This run uses the IHP SG13G2 PDK with a modified .lib file. The gates' delay, capacitance and power values were changed, so the results differ from those of the original IHP SG13G2. The other PDK files (.lef, .gds, wire RC) are unchanged.

**config.mk**
```make
export PLATFORM = ihp-sg13g2
export DESIGN_NAME = rice_write_controller
export DESIGN_NICKNAME = d
export VERILOG_FILES = /design/src/rtl/rice_write_controller_pkg.sv /design/src/rtl/rice_merge_fifo.sv /design/src/rtl/rice_write_controller.sv
export SDC_FILE = /design/constraint.sdc
export NUM_CORES = 1
export LEC_CHECK = 0
export ABC_AREA = 1
export ABC_CLOCK_PERIOD_IN_PS = 2500
export BUFFER_PORTS_ARGS = -buffer_cell sg13g2_buf_2
export CAP_MARGIN = 20
export CORE_AREA = 17 17 263 266
export CTS_BUF_LIST = sg13g2_buf_4
export DETAILED_ROUTE_END_ITERATION = 6
export DIE_AREA = 0 0 280 283
export GPL_ROUTABILITY_DRIVEN = 0
export LIB_FILES = /design/modified/sg13g2_stdcell_typ_1p20V_25C.lib
export PLACE_DENSITY = 0.95
export SYNTH_ARGS = -nofsm -noshare
export SYNTH_HDL_FRONTEND = slang
export SYNTH_SLANG_ARGS = --single-unit
```
**constraint.sdc**
```tcl
create_clock -name iClock -period 2.5 [get_ports iClock]
set_input_delay 0.25 -clock iClock [delete_from_list [all_inputs] [get_ports iClock]]
set_output_delay 0.25 -clock iClock [all_outputs]
set_load 0.01 [all_outputs]
```
**src/rtl/rice_write_controller_pkg.sv**
```systemverilog
`default_nettype none
// ============================================================================
// rice_write_controller_pkg : shared FSM states, constants and Rice code math
// Revision: 1.0
// ============================================================================
package rice_write_controller_pkg;

    typedef enum logic [2:0] {
        S_IDLE   = 3'd0,
        S_WRESET = 3'd1,
        S_HEADER = 3'd2,
        S_RUN    = 3'd3,
        S_PAD    = 3'd4,
        S_DRAIN  = 3'd5,
        S_DONE   = 3'd6
    } state_e;

    localparam int unsigned C_HEADER_W  = 4;
    localparam logic [15:0] C_MAX_UPPER = 16'd31;

    typedef struct packed {
        logic [15:0] upper;
        logic [15:0] lower;
        logic [15:0] total;
        logic        err;
    } code_t;

    // Over-long unary prefixes are clamped; err flags the clamp.
    function automatic code_t rice_code(input logic [15:0] r, input logic [3:0] k);
        logic [15:0] u;
        logic [15:0] mask;
        logic [15:0] raw;
        code_t       c;
        u       = {r[14:0], 1'b0} ^ {16{r[15]}};
        mask    = (16'd1 << k) - 16'd1;
        raw     = u >> k;
        c.err   = (raw > C_MAX_UPPER);
        c.upper = c.err ? C_MAX_UPPER : raw;
        c.lower = (16'd1 << k) | (u & mask);
        c.total = c.upper + {12'd0, k} + 16'd1;
        return c;
    endfunction

endpackage
`default_nettype wire

```
**src/rtl/rice_merge_fifo.sv**
```systemverilog
`default_nettype none
// ============================================================================
// rice_merge_fifo : two-write / one-read FIFO with empty-bypass read port
// Revision: 1.0
// ============================================================================
module rice_merge_fifo #(
    parameter int DEPTH = 8,
    parameter int WIDTH = 32
) (
    input  logic                       clk_i,
    input  logic                       rst_i,
    input  logic                       push1_i,
    input  logic [WIDTH-1:0]           data1_i,
    input  logic                       push2_i,
    input  logic [WIDTH-1:0]           data2_i,
    output logic                       rd_valid_o,
    output logic [WIDTH-1:0]           rd_data_o,
    output logic [$clog2(DEPTH):0]     count_o
);
    localparam int AW = $clog2(DEPTH);

    logic [WIDTH-1:0] mem_q [DEPTH];
    logic [AW-1:0]    wptr_q;
    logic [AW-1:0]    rptr_q;
    logic [AW:0]      count_q;

    logic             w_empty;
    logic             w_any;
    logic             w_both;
    logic             w_pop;
    logic [1:0]       w_npush;
    logic [WIDTH-1:0] w_first;

    assign w_empty    = (count_q == '0);
    assign w_any      = push1_i | push2_i;
    assign w_both     = push1_i & push2_i;
    assign w_first    = push1_i ? data1_i : data2_i;
    assign w_npush    = {1'b0, push1_i} + {1'b0, push2_i};
    // The reader never stalls, so anything readable is popped this cycle.
    assign w_pop      = !w_empty || w_any;
    assign rd_valid_o = w_pop;
    assign rd_data_o  = w_empty ? w_first : mem_q[rptr_q];
    assign count_o    = count_q;

    always_ff @(posedge clk_i) begin
        if (w_any) begin
            mem_q[wptr_q] <= w_first;
        end
        if (w_both) begin
            mem_q[wptr_q + AW'(1)] <= data2_i;
        end
    end

    always_ff @(posedge clk_i or posedge rst_i) begin
        if (rst_i) begin
            wptr_q  <= '0;
            rptr_q  <= '0;
            count_q <= '0;
        end else begin
            wptr_q  <= wptr_q + AW'(w_npush);
            rptr_q  <= rptr_q + AW'(w_pop);
            count_q <= count_q + (AW+1)'(w_npush) - (AW+1)'(w_pop);
        end
    end

endmodule
`default_nettype wire

```
**src/rtl/rice_write_controller.sv**
```systemverilog
`default_nettype none
// ============================================================================
// rice_write_controller : drives a Rice bit writer and merges its RAM strobes
// Revision: 1.0
// ============================================================================
module rice_write_controller #(
    parameter int FIFO_DEPTH = 8
) (
    input  logic        iClock,
    input  logic        iReset,
    input  logic        iStart,
    input  logic [15:0] iSampleCount,
    input  logic [3:0]  iRiceParam,
    input  logic [15:0] iResidual,
    input  logic        iValid,
    output logic        oReady,
    output logic        oWriterEnable,
    output logic        oWriterReset,
    output logic [15:0] oTotal,
    output logic [15:0] oUpper,
    output logic [15:0] oLower,
    output logic [3:0]  oRiceParam,
    input  logic        iRamEnable1,
    input  logic [15:0] iRamAddress1,
    input  logic [15:0] iRamData1,
    input  logic        iRamEnable2,
    input  logic [15:0] iRamAddress2,
    input  logic [15:0] iRamData2,
    output logic        oRamWE,
    output logic [15:0] oRamAddress,
    output logic [15:0] oRamData,
    output logic        oBusy,
    output logic        oDone,
    output logic        oCodeErr
);
    import rice_write_controller_pkg::*;

    localparam int             CW        = $clog2(FIFO_DEPTH) + 1;
    localparam logic [CW-1:0]  READY_MAX = CW'(FIFO_DEPTH - 4);

    state_e      state_q, state_d;
    logic [3:0]  k_q, k_d;
    logic [15:0] remain_q, remain_d;
    logic [3:0]  mirror_q, mirror_d;
    logic        wen_q, wen_d;
    logic        wrst_q, wrst_d;
    logic [15:0] total_q, total_d;
    logic [15:0] upper_q, upper_d;
    logic [15:0] lower_q, lower_d;
    logic [3:0]  rparam_q, rparam_d;
    logic        err_q, err_d;
    logic        wen_dly_q;
    logic [1:0]  gap_q;
    logic        ram_we_q;
    logic [15:0] ram_addr_q;
    logic [15:0] ram_data_q;

    logic          w_ready;
    logic          w_accept;
    code_t         w_code;
    logic [CW-1:0] w_fifo_count;
    logic          w_pop_valid;
    logic [31:0]   w_pop_data;

    assign w_code   = rice_code(iResidual, k_q);
    assign w_ready  = (state_q == S_RUN) && (w_fifo_count <= READY_MAX) && (remain_q != 16'd0);
    assign w_accept = iValid && w_ready;

    always_comb begin
        state_d  = state_q;
        k_d      = k_q;
        remain_d = remain_q;
        mirror_d = mirror_q;
        wen_d    = 1'b0;
        wrst_d   = 1'b0;
        total_d  = total_q;
        upper_d  = upper_q;
        lower_d  = lower_q;
        rparam_d = rparam_q;
        err_d    = err_q;
        case (state_q)
            S_IDLE: begin
                if (iStart) begin
                    state_d  = S_WRESET;
                    k_d      = iRiceParam;
                    remain_d = iSampleCount;
                    err_d    = 1'b0;
                    wrst_d   = 1'b1;
                end
            end
            S_WRESET: begin
                state_d  = S_HEADER;
                wen_d    = 1'b1;
                rparam_d = k_q;
                upper_d  = 16'd0;
                lower_d  = 16'd0;
                total_d  = 16'(C_HEADER_W);
                mirror_d = 4'(C_HEADER_W);
            end
            S_HEADER, S_RUN: begin
                if (remain_q == 16'd0) begin
                    // Close the current 16-bit word with zeros and a stop bit.
                    if (mirror_q != 4'd0) begin
                        state_d  = S_PAD;
                        wen_d    = 1'b1;
                        rparam_d = 4'd0;
                        upper_d  = 16'd15 - {12'd0, mirror_q};
                        lower_d  = 16'd1;
                        total_d  = 16'd16 - {12'd0, mirror_q};
                        mirror_d = 4'd0;
                    end else begin
                        state_d = S_DRAIN;
                    end
                end else begin
                    state_d = S_RUN;
                    if (w_accept) begin
                        wen_d    = 1'b1;
                        rparam_d = k_q;
                        upper_d  = w_code.upper;
                        lower_d  = w_code.lower;
                        total_d  = w_code.total;
                        mirror_d = mirror_q + w_code.total[3:0];
                        remain_d = remain_q - 16'd1;
                        if (w_code.err) begin
                            err_d = 1'b1;
                        end
                    end
                end
            end
            S_PAD:   state_d = S_DRAIN;
            S_DRAIN: begin
                if ((w_fifo_count == '0) && (gap_q == 2'd2)) begin
                    state_d = S_DONE;
                end
            end
            S_DONE:  state_d = S_IDLE;
            default: state_d = S_IDLE;
        endcase
    end

    always_ff @(posedge iClock or posedge iReset) begin
        if (iReset) begin
            state_q    <= S_IDLE;
            k_q        <= 4'd0;
            remain_q   <= 16'd0;
            mirror_q   <= 4'd0;
            wen_q      <= 1'b0;
            wrst_q     <= 1'b0;
            total_q    <= 16'd0;
            upper_q    <= 16'd0;
            lower_q    <= 16'd0;
            rparam_q   <= 4'd0;
            err_q      <= 1'b0;
            wen_dly_q  <= 1'b0;
            gap_q      <= 2'd2;
            ram_we_q   <= 1'b0;
            ram_addr_q <= 16'd0;
            ram_data_q <= 16'd0;
        end else begin
            state_q    <= state_d;
            k_q        <= k_d;
            remain_q   <= remain_d;
            mirror_q   <= mirror_d;
            wen_q      <= wen_d;
            wrst_q     <= wrst_d;
            total_q    <= total_d;
            upper_q    <= upper_d;
            lower_q    <= lower_d;
            rparam_q   <= rparam_d;
            err_q      <= err_d;
            wen_dly_q  <= wen_q;
            if (wen_q) begin
                gap_q <= 2'd0;
            end else if (gap_q != 2'd2) begin
                gap_q <= gap_q + 2'd1;
            end
            ram_we_q <= w_pop_valid;
            if (w_pop_valid) begin
                ram_addr_q <= w_pop_data[31:16];
                ram_data_q <= w_pop_data[15:0];
            end
        end
    end

    // The writer holds its strobes, so they are only fresh right after an enable.
    rice_merge_fifo #(
        .DEPTH (FIFO_DEPTH),
        .WIDTH (32)
    ) u_fifo (
        .clk_i      (iClock),
        .rst_i      (iReset),
        .push1_i    (wen_dly_q & iRamEnable1),
        .data1_i    ({iRamAddress1, iRamData1}),
        .push2_i    (wen_dly_q & iRamEnable2),
        .data2_i    ({iRamAddress2, iRamData2}),
        .rd_valid_o (w_pop_valid),
        .rd_data_o  (w_pop_data),
        .count_o    (w_fifo_count)
    );

    assign oReady        = w_ready;
    assign oWriterEnable = wen_q;
    assign oWriterReset  = wrst_q;
    assign oTotal        = total_q;
    assign oUpper        = upper_q;
    assign oLower        = lower_q;
    assign oRiceParam    = rparam_q;
    assign oRamWE        = ram_we_q;
    assign oRamAddress   = ram_addr_q;
    assign oRamData      = ram_data_q;
    assign oBusy         = (state_q != S_IDLE);
    assign oDone         = (state_q == S_DONE);
    assign oCodeErr      = err_q;

endmodule
`default_nettype wire

```
**ihp-sg13g2_excerpts/config.mk**
```make
# Excerpt of ihp-sg13g2/config.mk
# A value set with ?= is a default, which the design's own settings replace.
export DONT_USE_CELLS += \
sg13g2_lgcp_1 \
sg13g2_sighold \
sg13g2_slgcp_1 \
sg13g2_dfrbp_2
export IO_PLACER_V ?= Metal2
export IO_PLACER_H ?= Metal3
export MIN_ROUTING_LAYER    ?= Metal2
export MAX_ROUTING_LAYER    ?= Metal5
```
**ihp-sg13g2_excerpts/tech.lef**
```lef
# Excerpt of ihp-sg13g2/lef/sg13g2_tech.lef
LAYER Metal1
  TYPE ROUTING ;
  DIRECTION HORIZONTAL ;
  PITCH 0.42 ;
  WIDTH 0.16 ;
END Metal1
LAYER Metal2
  TYPE ROUTING ;
  DIRECTION VERTICAL ;
  PITCH 0.48 ;
  WIDTH 0.20 ;
END Metal2
LAYER Metal3
  TYPE ROUTING ;
  DIRECTION HORIZONTAL ;
  PITCH 0.42 ;
  WIDTH 0.20 ;
END Metal3
LAYER Metal4
  TYPE ROUTING ;
  DIRECTION VERTICAL ;
  PITCH 0.48 ;
  WIDTH 0.20 ;
END Metal4
LAYER Metal5
  TYPE ROUTING ;
  DIRECTION HORIZONTAL ;
  PITCH 0.42 ;
  WIDTH 0.20 ;
END Metal5
# Excerpt of ihp-sg13g2/lef/sg13g2_stdcell.lef
SITE CoreSite
  CLASS CORE ;
  SIZE 0.48 BY 3.78 ;
END CoreSite
```
**ihp-sg13g2_excerpts/setRC.tcl**
```tcl
# Excerpt of ihp-sg13g2/setRC.tcl
# Resistance in kohm and capacitance in pF, per um of wire. Final timing uses extracted values instead.
set_layer_rc -layer Metal2 -resistance 2.53519E-03 -capacitance 1.69121E-04
set_layer_rc -layer Metal3 -resistance 1.54329E-03 -capacitance 1.82832E-04
set_layer_rc -layer Metal4 -resistance 6.31424E-04 -capacitance 1.66454E-04
set_layer_rc -layer Metal5 -resistance 6.84051E-04 -capacitance 8.57431E-05
set_wire_rc -signal -resistance 2.07259E-03 -capacitance 1.73072E-04
set_wire_rc -clock -resistance 2.48603E-03 -capacitance 1.44812E-04
```
**ihp-sg13g2_excerpts/modified/cells.lib**
```liberty
/* modified .lib (not the original values) */
/* An excerpt, not the whole library; the values are the modified ones that the flow read. It holds,
   for a selection of cell families, the type with the most instances after synthesis of run 1. It
   also covers part of the worst setup path after layout of run 1. Some of that path's arcs have
   their delay table, with only the index points near the path's slews and loads. Further tables are
   examples, with their first few index points only. Other cells, attributes and tables are omitted.
   */
/* /design/modified/sg13g2_stdcell_typ_1p20V_25C.lib (modified) */
library (sg13g2_stdcell_typ_1p20V_25C) {
  delay_model : table_lookup;
  capacitive_load_unit (1,pf);
  leakage_power_unit : "1pW";
  time_unit : "1ns";
  voltage_unit : "1V";
  nom_voltage : 1.2;
  power_lut_template (POWER_7x7ds1) {
    variable_1 : input_transition_time;
    variable_2 : total_output_net_capacitance;
  }
  lu_table_template (TIMING_DELAY_7x7ds1) {
    variable_1 : input_net_transition;
    variable_2 : total_output_net_capacitance;
  }
  power_lut_template (passive_POWER_7x1ds1) {
    variable_1 : input_transition_time;
  }
  cell (sg13g2_a21oi_1) {
    area : 9.072;
    cell_leakage_power : 153.399;
    pin (Y) {
      direction : "output";
      function : "!((A1*A2)+B1)";
      timing () {
        related_pin : "A1";
        timing_sense : negative_unate;
        timing_type : combinational;
        cell_rise (TIMING_DELAY_7x7ds1) {
          index_1 ("0.0186, 0.0966");
          index_2 ("0.001, 0.0234, 0.039");
          values ( \
            "0.0394046, 0.150111, 0.225738", \
            "0.0610242, 0.177376, 0.25336" \
          );
        }
      }
    }
    pin (A1) {
      direction : "input";
      capacitance : 0.00343587;
      rise_capacitance : 0.00340395;
      fall_capacitance : 0.00346779;
    }
    pin (A2) {
      direction : "input";
      capacitance : 0.00347642;
      rise_capacitance : 0.00352923;
      fall_capacitance : 0.0034236;
    }
    pin (B1) {
      direction : "input";
      capacitance : 0.00328125;
      rise_capacitance : 0.00336163;
      fall_capacitance : 0.00320088;
    }
  }
  cell (sg13g2_and2_1) {
    area : 9.072;
    cell_leakage_power : 315.127;
    pin (X) {
      direction : "output";
      function : "(A*B)";
      timing () {
        related_pin : "A";
        timing_sense : positive_unate;
        timing_type : combinational;
        cell_rise (TIMING_DELAY_7x7ds1) {
          index_1 ("0.0186, 0.0966, 0.174");
          index_2 ("0.001, 0.0234");
          values ( \
            "0.0583418, 0.118872", \
            "0.0866687, 0.148056", \
            "0.105258, 0.167372" \
          );
        }
      }
    }
    pin (A) {
      direction : "input";
      capacitance : 0.00233916;
      rise_capacitance : 0.00234082;
      fall_capacitance : 0.00233748;
    }
    pin (B) {
      direction : "input";
      capacitance : 0.00233323;
      rise_capacitance : 0.00238234;
      fall_capacitance : 0.00228412;
    }
  }
  cell (sg13g2_buf_1) {
    area : 7.2576;
    cell_leakage_power : 130.174;
    pin (X) {
      direction : "output";
      function : "A";
      timing () {
        related_pin : "A";
        timing_sense : positive_unate;
        timing_type : combinational;
        cell_rise (TIMING_DELAY_7x7ds1) {
          index_1 ("0.0186, 0.0966");
          index_2 ("0.001, 0.0234, 0.039, 0.0648, 0.108");
          values ( \
            "0.0258445, 0.0599638, 0.0826233, 0.120026, 0.182504", \
            "0.0431466, 0.0775986, 0.100295, 0.137639, 0.200212" \
          );
        }
      }
    }
    pin (A) {
      direction : "input";
      capacitance : 0.00235393;
      rise_capacitance : 0.00238444;
      fall_capacitance : 0.00232341;
    }
  }
  cell (sg13g2_dfrbpq_1) {
    area : 48.9888;
    cell_leakage_power : 530.937;
    pin (Q) {
      direction : "output";
      function : "IQ";
      timing () {
        related_pin : "CLK";
        timing_sense : non_unate;
        timing_type : rising_edge;
        cell_fall (TIMING_DELAY_7x7ds1) {
          index_1 ("0.0186, 0.0966");
          index_2 ("0.001, 0.0234, 0.039, 0.0648");
          values ( \
            "0.0956567, 0.129653, 0.151113, 0.186533", \
            "0.118974, 0.153049, 0.174594, 0.209995" \
          );
        }
      }
    }
    pin (CLK) {
      direction : "input";
      capacitance : 0.00279738;
      rise_capacitance : 0.00299904;
      fall_capacitance : 0.0025621;
      internal_power () {
        rise_power (passive_POWER_7x1ds1) {
          index_1 ("0.0186, 0.0966, 0.174");
          values ( \
            "0.00684902, 0.00660951, 0.00662588" \
          );
        }
      }
    }
    pin (D) {
      direction : "input";
      capacitance : 0.00143382;
      rise_capacitance : 0.00142363;
      fall_capacitance : 0.00144402;
    }
    pin (RESET_B) {
      direction : "input";
      capacitance : 0.00513753;
      rise_capacitance : 0.00514756;
      fall_capacitance : 0.00512916;
    }
    ff (IQ,IQN) {
      clear : "RESET_B'";
      clocked_on : "CLK";
      next_state : "D";
    }
  }
  cell (sg13g2_inv_1) {
    area : 5.4432;
    cell_leakage_power : 136.717;
    pin (Y) {
      direction : "output";
      function : "!(A)";
    }
    pin (A) {
      direction : "input";
      capacitance : 0.00226529;
      rise_capacitance : 0.00230617;
      fall_capacitance : 0.00222441;
    }
  }
  cell (sg13g2_inv_8) {
    area : 18.144;
    pin (Y) {
      direction : "output";
      function : "!(A)";
      timing () {
        related_pin : "A";
        timing_sense : negative_unate;
        timing_type : combinational;
        cell_rise (TIMING_DELAY_7x7ds1) {
          index_1 ("0.0186, 0.0966, 0.174");
          index_2 ("0.001, 0.1872");
          values ( \
            "0.0114322, 0.0592395", \
            "0.0210347, 0.0889105", \
            "0.0256223, 0.112464" \
          );
        }
      }
    }
    pin (A) {
      direction : "input";
      capacitance : 0.0177361;
      rise_capacitance : 0.0180532;
      fall_capacitance : 0.0174189;
    }
  }
  cell (sg13g2_mux2_1) {
    area : 18.144;
    cell_leakage_power : 359.655;
    pin (X) {
      direction : "output";
      function : "(!S*A0)+(S*A1)";
      timing () {
        related_pin : "A0";
        timing_sense : positive_unate;
        timing_type : combinational;
        cell_rise (TIMING_DELAY_7x7ds1) {
          index_1 ("0.0186, 0.0966, 0.174");
          index_2 ("0.001, 0.0234, 0.039");
          values ( \
            "0.043547, 0.0824729, 0.10694", \
            "0.0631221, 0.102231, 0.126752", \
            "0.0764428, 0.116044, 0.140644" \
          );
        }
      }
    }
    pin (A0) {
      direction : "input";
      capacitance : 0.00339227;
      rise_capacitance : 0.00344407;
      fall_capacitance : 0.00334046;
    }
    pin (A1) {
      direction : "input";
      capacitance : 0.00351922;
      rise_capacitance : 0.00357082;
      fall_capacitance : 0.00346763;
    }
    pin (S) {
      direction : "input";
      capacitance : 0.00616138;
      rise_capacitance : 0.00621784;
      fall_capacitance : 0.00610492;
    }
  }
  cell (sg13g2_nand2_1) {
    area : 7.2576;
    cell_leakage_power : 168.178;
    pin (Y) {
      direction : "output";
      function : "!(A*B)";
      internal_power () {
        related_pin : "B";
        rise_power (POWER_7x7ds1) {
          index_1 ("0.0186, 0.0966");
          index_2 ("0.001, 0.0234");
          values ( \
            "0.00126598, 0.00136173", \
            "0.00116697, 0.00127338" \
          );
        }
      }
    }
    pin (A) {
      direction : "input";
      capacitance : 0.0031168;
      rise_capacitance : 0.00316185;
      fall_capacitance : 0.00307176;
    }
    pin (B) {
      direction : "input";
      capacitance : 0.00321637;
      rise_capacitance : 0.00334371;
      fall_capacitance : 0.00308902;
    }
  }
  cell (sg13g2_nand2_2) {
    area : 10.8864;
    pin (Y) {
      direction : "output";
      function : "!(A*B)";
      timing () {
        related_pin : "A";
        timing_sense : negative_unate;
        timing_type : combinational;
        cell_fall (TIMING_DELAY_7x7ds1) {
          index_1 ("0.0966, 0.174");
          index_2 ("0.001, 0.0468");
          values ( \
            "0.0491508, 0.171584", \
            "0.061064, 0.207901" \
          );
        }
      }
    }
    pin (A) {
      direction : "input";
      capacitance : 0.00603895;
      rise_capacitance : 0.00613896;
      fall_capacitance : 0.00593895;
    }
    pin (B) {
      direction : "input";
      capacitance : 0.00617018;
      rise_capacitance : 0.00642849;
      fall_capacitance : 0.00591187;
    }
  }
  cell (sg13g2_nor2_1) {
    area : 7.2576;
    cell_leakage_power : 109.459;
    pin (Y) {
      direction : "output";
      function : "!(A+B)";
    }
    pin (A) {
      direction : "input";
      capacitance : 0.0031319;
      rise_capacitance : 0.00310255;
      fall_capacitance : 0.00316126;
    }
    pin (B) {
      direction : "input";
      capacitance : 0.00300663;
      rise_capacitance : 0.00308255;
      fall_capacitance : 0.0029307;
    }
  }
  cell (sg13g2_nor3_2) {
    area : 16.3296;
    pin (Y) {
      direction : "output";
      function : "!(A+B+C)";
      timing () {
        related_pin : "A";
        timing_sense : negative_unate;
        timing_type : combinational;
        cell_rise (TIMING_DELAY_7x7ds1) {
          index_1 ("0.0186, 0.0966, 0.174");
          index_2 ("0.001, 0.0468");
          values ( \
            "0.0677258, 0.266278", \
            "0.0920437, 0.292815", \
            "0.106482, 0.3139" \
          );
        }
      }
    }
    pin (A) {
      direction : "input";
      capacitance : 0.00593248;
      rise_capacitance : 0.00586473;
      fall_capacitance : 0.00600023;
    }
    pin (B) {
      direction : "input";
      capacitance : 0.00592435;
      rise_capacitance : 0.00592265;
      fall_capacitance : 0.00592604;
    }
    pin (C) {
      direction : "input";
      capacitance : 0.00573901;
      rise_capacitance : 0.00591544;
      fall_capacitance : 0.00556256;
    }
  }
  cell (sg13g2_o21ai_1) {
    area : 9.072;
    cell_leakage_power : 181.095;
    pin (Y) {
      direction : "output";
      function : "!((A1+A2)*B1)";
      timing () {
        related_pin : "A2";
        timing_sense : negative_unate;
        timing_type : combinational;
        cell_rise (TIMING_DELAY_7x7ds1) {
          index_1 ("0.174, 0.3294, 0.6408");
          index_2 ("0.001, 0.0234");
          values ( \
            "0.0629544, 0.166341", \
            "0.0802291, 0.203865", \
            "0.105725, 0.263776" \
          );
        }
      }
      internal_power () {
        related_pin : "B1";
        rise_power (POWER_7x7ds1) {
          index_1 ("0.0186, 0.0966");
          index_2 ("0.001, 0.0234");
          values ( \
            "0.00160531, 0.00209212", \
            "0.00145993, 0.00186839" \
          );
        }
      }
    }
    pin (A1) {
      direction : "input";
      capacitance : 0.00370871;
      rise_capacitance : 0.0038106;
      fall_capacitance : 0.00360681;
    }
    pin (A2) {
      direction : "input";
      capacitance : 0.00367466;
      rise_capacitance : 0.00388029;
      fall_capacitance : 0.00346903;
    }
    pin (B1) {
      direction : "input";
      capacitance : 0.00353059;
      rise_capacitance : 0.00362958;
      fall_capacitance : 0.0034316;
    }
  }
  cell (sg13g2_or2_1) {
    area : 9.072;
    cell_leakage_power : 119.491;
    pin (X) {
      direction : "output";
      function : "(A+B)";
      timing () {
        related_pin : "A";
        timing_sense : positive_unate;
        timing_type : combinational;
        cell_rise (TIMING_DELAY_7x7ds1) {
          index_1 ("0.0186, 0.0966, 0.174");
          index_2 ("0.001, 0.0234, 0.039");
          values ( \
            "0.0479117, 0.10399, 0.140908", \
            "0.0795008, 0.136024, 0.172987", \
            "0.0998725, 0.157134, 0.194063" \
          );
        }
      }
    }
    pin (A) {
      direction : "input";
      capacitance : 0.00291312;
      rise_capacitance : 0.00290197;
      fall_capacitance : 0.00292426;
    }
    pin (B) {
      direction : "input";
      capacitance : 0.0027106;
      rise_capacitance : 0.00277177;
      fall_capacitance : 0.00264942;
    }
  }
  cell (sg13g2_tiehi) {
    area : 7.2576;
    cell_leakage_power : 129.487;
    pin (L_HI) {
      direction : "output";
      function : "1";
    }
  }
  cell (sg13g2_xnor2_1) {
    area : 14.5152;
    cell_leakage_power : 315.523;
    pin (Y) {
      direction : "output";
      function : "!(A^B)";
      timing () {
        related_pin : "A";
        timing_sense : non_unate;
        timing_type : combinational;
        cell_rise (TIMING_DELAY_7x7ds1) {
          index_1 ("0.0186, 0.0966");
          index_2 ("0.001, 0.0234, 0.039");
          values ( \
            "0.0369893, 0.126762, 0.187916", \
            "0.0557177, 0.148636, 0.210038" \
          );
        }
      }
    }
    pin (A) {
      direction : "input";
      capacitance : 0.00668993;
      rise_capacitance : 0.00672943;
      fall_capacitance : 0.00665043;
    }
    pin (B) {
      direction : "input";
      capacitance : 0.00605509;
      rise_capacitance : 0.00608044;
      fall_capacitance : 0.00602974;
    }
  }
}
```
(results with the modified .lib)
Yosys cells after proc, flatten, opt, wreduce, memory -nomap -nowiden. Memory sizes are Yosys's and may differ from the RTL's. Index checks and enable logic that the tools add are counted.

Flip-flop bits (word level): 128. Logic and storage cells: 129. Bits of input ports: 106. Bits in writable memories: 256. Memories: 1.

Memory list: u_fifo.mem_q (words 8, bits a word 32, read ports 1, clocked after memory_dff 0, write ports 2, RTL line rice_merge_fifo.sv:22) `logic [WIDTH-1:0] mem_q [DEPTH];`.

Reduce and logical (&&, ||, !) cells: 21. Bitwise logic cells: 7. Shifts and indexed selects: 2. Mux-type cells: 48. Equal/unequal tests: 15. $add $sub $neg: 14. $lt $le $gt $ge: 2.

Operators with widths (count): 16-bit two-way mux (13); 16-bit one-hot mux with 2 select lines (4); 32-bit two-way mux (2); 16-bit by 1-bit subtractor with 16-bit output, second input constant (2); 4-bit two-way mux (5); 16-bit by 1-bit adder with 16-bit output, second input constant (1); 16-bit by 4-bit adder with 16-bit output (1); 16-bit AND (1); 16-bit by 5-bit greater-than comparator with 1-bit output, second input constant (1); 16-bit logical NOT (1); 16-bit OR (1); 4-bit one-hot mux with 2 select lines (2); 16-bit nonzero test (1); 1-bit by 4-bit left shift with 16-bit output, first input constant (1); 16-bit by 4-bit right shift with 16-bit output (1); 16-bit bitwise XOR (1); 3-bit one-hot mux with 5 select lines (1); 1-bit two-way mux (14); 2-bit inequality test, second input constant (6); 3-bit equality test, second input constant (3); 3-bit two-way mux (3); 3-bit by 2-bit equality test with 1-bit output, second input constant (2); 3-bit inequality test, second input constant (2); 2-bit nonzero test (3); 29 further kinds (37).

Depth between registers and ports, before layout. Gate-level depths: netlist of run 1.

Depth in word-level cells: 10. Depth in mapped cells: 24. Gate-level depth less buffers: 20.

Hierarchy. Synthesis of run 1 repeated with hierarchy kept, for this count alone.

Cell total of the unflattened synthesis: 2744. Area total of the unflattened synthesis: 38732.6 um^2.

Modules (own cells, without submodules): rice_merge_fifo (sequential area each 13031.0 um^2, instances 1, cells an instance 2075, area an instance 28657.2 um^2); rice_write_controller (sequential area each 4751.9 um^2, instances 1, cells an instance 669, area an instance 10075.4 um^2).

Worst setup path before layout of run 1. Ideal clock, no wire load.

Kind: in2reg. Start point: input iResidual[15]. End point: register mirror_q[3]. Setup time: 0.072 ns. Data required time: 2.428 ns. Stages on the path: 21. Arrival: 1.356 ns. Buffers on the path: 4. Path slack: 1.072 ns. Cell sequence: buf_8 > buf_8 > buf_4 > xor2_1 > mux2_1 > mux2_1 > nor2b_1 > o21ai_1 > nor2_1 > o21ai_1 > buf_4 > nor2_1 > inv_1 > nand2_1 > nand2_1 > xnor2_1 > xnor2_1 > o21ai_1 > nand2_1 > inv_1 > o21ai_1.

Word-level cells in the longest chain between the ends: 10.

RTL lines: start: declaration (RTL line rice_write_controller.sv:14) `input logic [15:0] iResidual,`; 16-bit bitwise XOR * (RTL line rice_write_controller_pkg.sv:34) `u = {r[14:0], 1'b0} ^ {16{r[15]}};`; 16-bit by 4-bit right shift with 16-bit output * (RTL line rice_write_controller_pkg.sv:36) `raw = u >> k;`; 16-bit by 5-bit greater-than comparator with 1-bit output (RTL line rice_write_controller_pkg.sv:37) `c.err = (raw > C_MAX_UPPER);`; 16-bit two-way mux * (RTL line rice_write_controller_pkg.sv:38) `c.upper = c.err ? C_MAX_UPPER : raw;`; 16-bit by 4-bit adder with 16-bit output * (RTL line rice_write_controller_pkg.sv:40) `c.total = c.upper + {12'd0, k} + 16'd1;`; 16-bit by 1-bit adder with 16-bit output * (RTL line rice_write_controller_pkg.sv:40); 4-bit adder * (RTL line rice_write_controller.sv:122) `mirror_d = mirror_q + w_code.total[3:0];`; 4-bit two-way mux * (RTL line rice_write_controller.sv:116) `if (w_accept) begin`; 4-bit two-way mux * (RTL line rice_write_controller.sv:101) `if (remain_q == 16'd0) begin`; 4-bit one-hot mux with 2 select lines * (RTL line rice_write_controller.sv:81) `case (state_q)`; end signal: assignment (RTL line rice_write_controller.sv:163) `mirror_q <= mirror_d;`; end: declaration (RTL line rice_write_controller.sv:44) `logic [3:0] mirror_q, mirror_d;`.

Mark *: on every way between the ends. The rest lies on a longest branch, timed or not. The select of a mux whose other input is x is not followed. A chain may end at the register's enable or synchronous reset.

Worst setup path after layout of run 1.
Start point: register remain_q[0]. End point: register rparam_q[3], in the netlist oRiceParam[3].

Word-level cells in the longest chain between the ends: 5. Elaborated cells between the ends (all ways): 9. Those cells by class: 2 x eq/ne; 2 x mux; 5 x reduce/logical.

RTL lines: start: declaration (RTL line rice_write_controller.sv:43) `logic [15:0] remain_q, remain_d;`; start signal: assignment (RTL line rice_write_controller.sv:162) `remain_q <= remain_d;`; 16-bit nonzero test (RTL line rice_write_controller.sv:66) `assign w_ready = (state_q == S_RUN) && (w_fifo_count <= READY_MAX) && (remain_q != 16'd0);`; 1-bit logical AND (RTL line rice_write_controller.sv:66); 1-bit logical AND (RTL line rice_write_controller.sv:67) `assign w_accept = iValid && w_ready;`; 3-bit inequality test (no line); 3-bit AND reduction (no line); end signal: assignment (RTL line rice_write_controller.sv:169) `rparam_q <= rparam_d;`; end: declaration (RTL line rice_write_controller.sv:50) `logic [3:0] rparam_q, rparam_d;`.

Parallel ways exist; a longest one is shown, timed or not.

Use of the excerpt's cells after synthesis of run 1.
Instances and area: o21ai_1 (count 684, total area 6205.2 um^2); nand2_1 (count 489, total area 3549.0 um^2); dfrbpq_1 (count 363, total area 17782.9 um^2); inv_1 (count 298, total area 1622.1 um^2); buf_1 (count 258, total area 1872.5 um^2); a21oi_1 (count 132, total area 1197.5 um^2); nor2_1 (count 123, total area 892.7 um^2); xnor2_1 (count 34, total area 493.5 um^2); mux2_1 (count 30, total area 544.3 um^2); nand2_2 (count 13, total area 141.5 um^2); or2_1 (count 11, total area 99.8 um^2); nor3_2 (count 5, total area 81.6 um^2); inv_8 (count 1, total area 18.1 um^2); and2_1 (count 1, total area 9.1 um^2); tiehi (count 1, total area 7.3 um^2); types not in the excerpt (18) (count 404, total area 4379.9 um^2); all cells (count 2847, total area 38897.0 um^2).

Slew, load and delay along the final worst setup path of run 1. With extracted wires. A load is pins plus wire; the timer also models wire resistance, so a delay can differ from the table's value at that load.

Kind: reg2reg. Clock arrival at the launching flip-flop: 0.2057 ns.

Arcs: dfrbpq_1 (arc CLK to Q, edge in and out rise to fall, wire delay to the input 0.0000 ns, input transition 0.0243 ns, fanout 5, load capacitance 0.0314 pF, cell delay 0.1420 ns); nor3_2 (arc A to Y, edge in and out fall to rise, wire delay to the input 0.0005 ns, input transition 0.0631 ns, fanout 3, load capacitance 0.0145 pF, cell delay 0.1405 ns); nand3_1 (arc A to Y, edge in and out rise to fall, wire delay to the input 0.0002 ns, input transition 0.1195 ns, fanout 4, load capacitance 0.0232 pF, cell delay 0.2281 ns); nor3_2 (arc C to Y, edge in and out fall to rise, wire delay to the input 0.0005 ns, input transition 0.2153 ns, fanout 2, load capacitance 0.0077 pF, cell delay 0.1205 ns); nand3_1 (arc A to Y, edge in and out rise to fall, wire delay to the input 0.0001 ns, input transition 0.1066 ns, fanout 4, load capacitance 0.0208 pF, cell delay 0.2059 ns); nor3_2 (arc C to Y, edge in and out fall to rise, wire delay to the input 0.0003 ns, input transition 0.1980 ns, fanout 2, load capacitance 0.0086 pF, cell delay 0.1222 ns); nand3_1 (arc A to Y, edge in and out rise to fall, wire delay to the input 0.0001 ns, input transition 0.1088 ns, fanout 4, load capacitance 0.0266 pF, cell delay 0.2443 ns); nor3_2 (arc C to Y, edge in and out fall to rise, wire delay to the input 0.0002 ns, input transition 0.2397 ns, fanout 2, load capacitance 0.0128 pF, cell delay 0.1510 ns); nand3_1 (arc A to Y, edge in and out rise to fall, wire delay to the input 0.0002 ns, input transition 0.1355 ns, fanout 5, load capacitance 0.0272 pF, cell delay 0.2605 ns); o21ai_1 (arc A2 to Y, edge in and out fall to rise, wire delay to the input 0.0003 ns, input transition 0.2480 ns, fanout 3, load capacitance 0.0167 pF, cell delay 0.1505 ns); nor2_2 (arc A to Y, edge in and out rise to fall, wire delay to the input 0.0002 ns, input transition 0.1281 ns, fanout 4, load capacitance 0.0387 pF, cell delay 0.1225 ns); inv_8 (arc A to Y, edge in and out fall to rise, wire delay to the input 0.0009 ns, input transition 0.0857 ns, fanout 8, load capacitance 0.0367 pF, cell delay 0.0321 ns); buf_1 (arc A to X, edge in and out rise to rise, wire delay to the input 0.0002 ns, input transition 0.0254 ns, fanout 5, load capacitance 0.0273 pF, cell delay 0.0668 ns); buf_1 (arc A to X, edge in and out rise to rise, wire delay to the input 0.0006 ns, input transition 0.0609 ns, fanout 5, load capacitance 0.0353 pF, cell delay 0.0861 ns); buf_1 (arc A to X, edge in and out rise to rise, wire delay to the input 0.0011 ns, input transition 0.0777 ns, fanout 8, load capacitance 0.0523 pF, cell delay 0.1147 ns); nand2_2 (arc A to Y, edge in and out rise to fall, wire delay to the input 0.0003 ns, input transition 0.1131 ns, fanout 1, load capacitance 0.0068 pF, cell delay 0.0678 ns); o21ai_1 (arc B1 to Y, edge in and out fall to rise, wire delay to the input 0.0001 ns, input transition 0.0484 ns, fanout 1, load capacitance 0.0075 pF, cell delay 0.0348 ns).

Arrival: 2.5018 ns. Data required time: 2.6332 ns. Path slack: 0.1314 ns.

(results with the modified .lib)
==> results of run 1 <==
synthesized netlist by cell type:
| library cell | number | area, um^2 |
|---|---|---|
| nand3_1 | 85 | 771 |
| buf_8 | 6 | 142 |
| a21o_1 | 95 | 1210 |
| mux2_1 | 30 | 544 |
| buf_4 | 6 | 87.1 |
| xnor2_1 | 34 | 494 |
| dfrbpq_1 | 363 | 17800 |
| nor2b_1 | 24 | 218 |
| buf_1 | 258 | 1870 |
| buf_2 | 8 | 72.6 |
| o21ai_1 | 684 | 6210 |
| or2_1 | 11 | 99.8 |
| inv_8 | 1 | 18.1 |
| buf_16 | 3 | 136 |
| xor2_1 | 14 | 203 |
| a22oi_1 | 2 | 21.7 |
| nand4_1 | 1 | 10.9 |
| inv_16 | 1 | 34.5 |
| tielo | 1 | 7.26 |
| nand2_2 | 13 | 142 |
| nor4_1 | 2 | 21.8 |
| a21oi_1 | 132 | 1200 |
| nor3_2 | 5 | 81.6 |
| nor2_2 | 2 | 21.8 |
| nand2b_1 | 134 | 1220 |
| nand3b_1 | 5 | 63.5 |
| nor2_1 | 123 | 893 |
| inv_1 | 298 | 1620 |
| a221oi_1 | 2 | 29.0 |
| and2_1 | 1 | 9.07 |
| nand2_1 | 489 | 3550 |
| tiehi | 1 | 7.26 |
| nor3_1 | 13 | 118 |
power by group:
| part | switching [mW] | internal [mW] |
|---|---|---|
| Sequential | 1.05 | 7.20 |
| Combinational | 5.60 | 2.42 |
| Clock | 1.50 | 0.866 |
| Total | 8.14 | 10.5 |
through the flow:
step	hold slack (ns)	worst slack (ns)
3_3_place_gp	0.152	0.396
5_1_grt	0.111	-0.0382
4_1_cts	0.128	0.133
3_5_place_dp	0.153	0.134
2_1_floorplan	0.143	0.900
6_report	0.145	0.131
registers in the layout (all words and copies together) (netlist names), 5 cells and up:
| signal | flops |
|---|---|
| oLower | 16 |
| oRamAddress | 16 |
| oRamData | 16 |
| oTotal | 6 |
| oUpper | 5 |
| remain_q | 16 |
| u_fifo.mem_q | 256 |
worst min path at each step:
stage	startpoint	end	slack [ns]	depth (start not counted)
CTS	iRiceParam[3]	k_q[3]	0.13	3
global route	iRiceParam[2]	k_q[2]	0.11	3
global placement	oWriterEnable	wen_dly_q	0.15	0
finish	iRiceParam[2]	k_q[2]	0.15	3
detailed placement	oWriterEnable	wen_dly_q	0.15	0
floorplan	oWriterEnable	wen_dly_q	0.14	0
per-layer routing:
metal / up-vias / part of all wire / global-route usage
Metal1: 10314 / - / -
Metal2: 10299 / 0.45 / 0.385
Metal3: 1786 / 0.43 / 0.245
Metal4: 39 / 0.12 / 0.0145
Metal5: - / 0.0021 / 0
worst register-to-register path, delay by kind of cell, from the launching register on:
kind                   cells  stage delay [ns]
AOI/OAI and AO/OA          2             0.18
and+or+nand+nor           10             1.66
buffers and inverters      4             0.31
DFF                        1             0.14
cells by family (layout without fill, tap and decap cells):
| logic type | count (synthesis) | in the layout | share of synthesized area |
|---|---|---|---|
| buffers and inverters | 581 | 885 | 0.102 |
| multiplexers | 30 | 30 | 0.0140 |
| AND/OR/NAND/NOR | 908 | 908 | 0.185 |
| AO/OA/AOI/OAI | 915 | 915 | 0.223 |
| other | 2 | 277 | 0.000373 |
| XOR/XNOR | 48 | 48 | 0.0179 |
| flip-flops | 363 | 363 | 0.457 |
layout make-up:
class,count,area (um^2),share of cell area
flip-flops and latches,363,17800,0.407
multi-input cells,1901,17100,0.392
repair buffers,474,3770,0.0862
tie cells,277,2010,0.0460
inverters,300,1670,0.0383
clock buffers,81,1180,0.0269
clock inverters,30,187,0.00427
==> reports/qor.yml, run 1 <==
status: "finished, violations left"
violations: "max-fanout violations"
cp_num_cells: 16
endpoint: "oRiceParam[3]"
drt-vias-per-instance: 6.55
mostFrequentLayoutCell: "o21ai_1"
yosysWarnings: 1
slew_headroom: 0.785
ant_nets: 0
crit_chain: "nor3_2 > nand3_1 > nor3_2 > nand3_1 > nor3_2 > nand3_1 > nor3_2 > nand3_1 > o21ai_1 > nor2_2 > inv_8 > buf_1 > buf_1 > buf_1 > nand2_2 > o21ai_1"
numCtsBuffers: 78
netlist_area_mm2: 0.0389
fin_crit_sh: 0.947
cts_buffer_depth: 3
drive_above_1_share: 0.0849
tns_ns: 0
fin_nets: 3501
final_max_slew_viol_count: 0
max_stage_delay_ns: 0.26
cp_max_fo: 8
p_total_mw: 18.6
finalInstanceArea_mm2: 0.0437
worstPathRequired_ns: 2.63
final_cells: 3426
dpl_cell_area_mm2: 0.0423
grt_pass1_vias: 20774
grt_start_max_net_pins: 17
numClockSinks: 363
path_clk_slew_ns: 0.03
worstSkewPairLatency_ns: 0.21
wl_per_cell_um: 29.0
n_tap_cell: 0
initial_core_util: 0.645
grt_pass1_wl_um: 149000
netlist-cell-type-count: 33
drc: 0
final_cell_mix: "o21ai_1 (684), nand2_1 (489), dfrbpq_1 (363), inv_1 (319), buf_1 (295)"
ys_ff_latch: 363
drtPass1Iterations: 5
avgSynthCellArea_um2: 13.7
overflow: 0
hold_path.class: "in2reg"
dp.cells: 3312
cp_num_buf_inv: 4
fmax_mhz: 422
crit_path_start_kind: "register"
fillCellCount: 2610
drt_iter0_markers: 2570
drv_cap: 0
pwr_density_cell_mw_per_mm2: 426
ff2ff_setup_slack_ns: 0.13
row_count: 65
cp_slowest_cell: "nand3_1"
finalCriticalPeriod_ns: 2.37
area_growth_pct: 12.4
htree_levels: 4
regToRegStartpoint: "remain_q[0]"
r2r_cells: 16
ios: 197
setup_viol: 0
cp_data_arrival_time_ns: 2.50
grt_antenna_before_repair: 0
hold_buffers: 0
utilization: 0.725
finalHoldViolCount: 0
dr_wl_metal3_um: 42900
end_kind: "register"
drv_fanout: 1
crit_family: "simple AND/OR/NAND/NOR gates"
wl_metal4_um: 11900
worst-slew-pin-transition_ns: 0.538
core_mm2: 0.0603
clockRootBuffer: "buf_4"
port_buffers: 175
grt.total_usage: 0.158
dpl.hpwl_um: 76500
die_h_um: 283
n_antenna_cell: 0
wl_metal2_um: 44400
seq_area_frac_synth: 0.457
dieArea_mm2: 0.0792
cts-resized-gates: 0
crit_type: "reg2reg"
worst_ir_drop_vdd_mv: 10.6
syn_inst: 2847
fin_skew_ns: 0.0110
die_x_um: 280
leakagePower_nw: 2490
postCtsSetupBuffers: 0
setup.worst_path.start: "remain_q[0]"
cts_tree: "built"
via_count: 22438
reg2reg_to: "oRiceParam[3]"
wl_um: 99400
(Power assumes the default switching activity.)
==> run 2, diff against run 1 <==
--- a/config.mk
+++ b/config.mk
@@ -15,7 +15,7 @@
 export DIE_AREA = 0 0 280 283
 export GPL_ROUTABILITY_DRIVEN = 0
 export LIB_FILES = /design/modified/sg13g2_stdcell_typ_1p20V_25C.lib
-export PLACE_DENSITY = 0.95
+export PLACE_DENSITY = 0.88
 export SYNTH_ARGS = -nofsm -noshare
 export SYNTH_HDL_FRONTEND = slang
 export SYNTH_SLANG_ARGS = --single-unit
(results with the modified .lib)
==> run 2 against run 1 <==
Net effect:
- the run still ends with max-fanout violations unresolved
- wire length down 4.0%
- global-route usage down 0.44 points
- worst hold slack worse by 0.0019 ns
- critical endpoint is now oLower[13]
- largest power group unchanged
==> reports/qor.yml, run 2 (same netlist as run 1, synthesis figures left out) <==
finalCriticalPeriod_ns: 2.26  # was 2.37 ns
grt_pass1_wl_um: 144000  # was 149000 um
worst_ir_drop_vdd_mv: 20.7  # was 10.6 mV
cp_num_cells: 19  # was 16
endpoint: "oLower[13]"  # was oRiceParam[3]
dpl.hpwl_um: 74500  # was 76500 um
n_antenna_cell: 0  # unchanged
crit_type: "reg2reg"  # unchanged
grt_start_max_net_pins: 17  # unchanged
dieArea_mm2: 0.0792  # unchanged
cp_data_arrival_time_ns: 2.40  # was 2.50 ns
utilization: 0.723  # was 0.725
cp_num_buf_inv: 5  # was 4
cts_buffer_depth: 3  # unchanged
initial_core_util: 0.645  # unchanged
numClockSinks: 363  # unchanged
drt-vias-per-instance: 6.27  # was 6.55
violations: "max-fanout violations"  # unchanged
overflow: 0  # unchanged
dp_slack_ns: 0.270  # was 0.134 ns
worstSkewPairLatency_ns: 0.21  # about the same
port_buffers: 175  # unchanged
drtPass1Iterations: 5  # unchanged
pwr_density_cell_mw_per_mm2: 423  # was 426 mW/mm^2
cp_slowest_cell: "o21ai_1"  # was nand3_1
largest_register_ffs: 256  # unchanged
regToRegStartpoint: "remain_q[0]"  # unchanged
max_stage_delay_ns: 0.25  # was 0.26 ns
drv_fanout: 1  # unchanged
worstPathRequired_ns: 2.64  # was 2.63 ns
top_register: "u_fifo.mem_q"  # unchanged
drt_iter0_markers: 2095  # was 2570
fin_nets: 3489  # was 3501
crit_family: "simple AND/OR/NAND/NOR gates"  # unchanged
final_max_slew_viol_count: 0  # unchanged
grt_antenna_before_repair: 0  # unchanged
drc: 0  # unchanged
numCtsBuffers: 78  # unchanged
postCtsSetupBuffers: 0  # unchanged
reg2reg_to: "oLower[13]"  # was oRiceParam[3]
r2r_cells: 19  # was 16
drive_above_1_share: 0.0839  # was 0.0849
slew_headroom: 0.710  # was 0.785
clockRootBuffer: "buf_4"  # unchanged
via_count: 21364  # was 22438
rsz0062_at_grt: "false"
fin_skew_ns: 0.00894  # was 0.0110 ns
ant_nets: 0  # unchanged
fmax_mhz: 442  # was 422 MHz
hold_path.class: "in2reg"  # unchanged
fillCellCount: 2834  # was 2610
grt_pass1_vias: 20265  # was 20774
finalInstanceArea_mm2: 0.0436  # was 0.0437 mm^2
crit_chain: "nor3_2 > nand3_1 > nor3_2 > nand3_1 > nor3_2 > nand3_1 > nor2_2 > nand2_2 > o21ai_1 > inv_16 > o21ai_1 > nand2_2 > nor2_2 > inv_8 > buf_1 > buf_1 > buf_1 > nand2_1 > o21ai_1"  # was nor3_2 > nand3_1 > nor3_2 > nand3_1 > nor3_2 > nand3_1 > nor3_2 > nand3_1 > o21ai_1 > nor2_2 > inv_8 > buf_1 > buf_1 > buf_1 > nand2_2 > o21ai_1
end_kind: "register"  # unchanged
area_growth_pct: 12.1  # was 12.4%
leakagePower_nw: 2390  # was 2490 nW
core_mm2: 0.0603  # unchanged
hold_buffers: 0  # unchanged
htree_levels: 4  # unchanged
mostFrequentLayoutCell: "o21ai_1"  # unchanged
row_count: 65  # unchanged
regArea_mm2: 0.0178  # unchanged
final_cell_mix: "o21ai_1 (684), nand2_1 (489), dfrbpq_1 (363), inv_1 (319), buf_1 (284)"  # was o21ai_1 (684), nand2_1 (489), dfrbpq_1 (363), inv_1 (319), buf_1 (295)
setup.worst_path.start: "remain_q[0]"  # unchanged
die_x_um: 280  # unchanged
status: "finished, violations left"  # unchanged
cts-resized-gates: 0  # unchanged
fin_crit_sh: 0.906  # was 0.947
ios: 197  # unchanged
n_tap_cell: 0  # unchanged
crit_path_start_kind: "register"  # unchanged
drv_cap: 0  # unchanged
grt.total_usage: 0.153  # was 0.158
p_total_mw: 18.4  # was 18.6 mW
die_h_um: 283  # unchanged
finalHoldViolCount: 0  # unchanged
dpl_cell_area_mm2: 0.0423  # about the same
worst-slew-pin-transition_ns: 0.727  # was 0.538 ns
setup_slack_ns: 0.236  # was 0.131 ns
wl_per_cell_um: 28.0  # was 29.0 um
tns_ns: 0  # unchanged
path_clk_slew_ns: 0.02  # was 0.03 ns
multi_input_area_mm2: 0.0171  # unchanged
ff2ff_setup_slack_ns: 0.24  # was 0.13 ns
setup_viol: 0  # unchanged
wl_um: 95400  # was 99400 um
cts_tree: "built"  # unchanged
cp_max_fo: 8  # unchanged
-- run 2: cell types whose count changed in the layout (fill, tap and decap cells not counted), sizes merged --
cell,previous run,this run
buf,555,543
inv,330,326
-- run 2: area by class of cell --
cell class | instances | share of cell area
timing repair buffer | 462 | 0.0843
clock inverter | 26 | 0.00354
clock buffer | 81 | 0.0270
multi-input combinational | 1901 | 0.393
sequential | 363 | 0.408
inverter | 300 | 0.0384
tie | 277 | 0.0461
-- run 2: worst min-delay path by stage --
stage | startpoint | end | depth (start not counted)
floorplan | oWriterEnable | wen_dly_q | 0
global placement | oWriterEnable | wen_dly_q | 0
detailed placement | oWriterEnable | wen_dly_q | 0
CTS | iRiceParam[3] | k_q[3] | 3
global route | iRiceParam[1] | k_q[1] | 3
finish | iRiceParam[3] | k_q[3] | 3
-- run 2: routing by layer --
metal / vias up / track usage / routed length, um / share of wire
Metal3: 1336 / 0.246 / 41900 / 0.44
Metal1: 10303 / - / - / -
Metal2: 9680 / 0.367 / 44300 / 0.46
Metal5: - / 0 / 271 / 0.0028
Metal4: 45 / 0.0124 / 9000 / 0.094
-- run 2: report_power, final --
group          total (mW)  internal [mW]  switching [mW]
logic                7.89           2.41            5.48
clock network        2.31          0.860            1.45
registers            8.23           7.20            1.03
total                18.4           10.5            7.96
-- run 2: through the flow --
step	hold slack (ns)	instances
after global routing	0.114	3410
after detailed placement	0.152	3303
after global placement	0.151	3303
after floorplan	0.143	3122
final	0.143	3410
after CTS	0.126	3410
-- run 2: worst reg2reg max path, stage by stage, from the launching register on --
cell and delay, ns:
dfrbpq_1 0.14, nor3_2 0.13, nand3_1 0.20, nor3_2 0.12
nand3_1 0.20, nor3_2 0.12, nand3_1 0.21, nor2_2 0.12
nand2_2 0.09, o21ai_1 0.25, inv_16 0.05, o21ai_1 0.05
nand2_2 0.07, nor2_2 0.12, inv_8 0.04, buf_1 0.06
buf_1 0.08, buf_1 0.08, nand2_1 0.06, o21ai_1 0.03
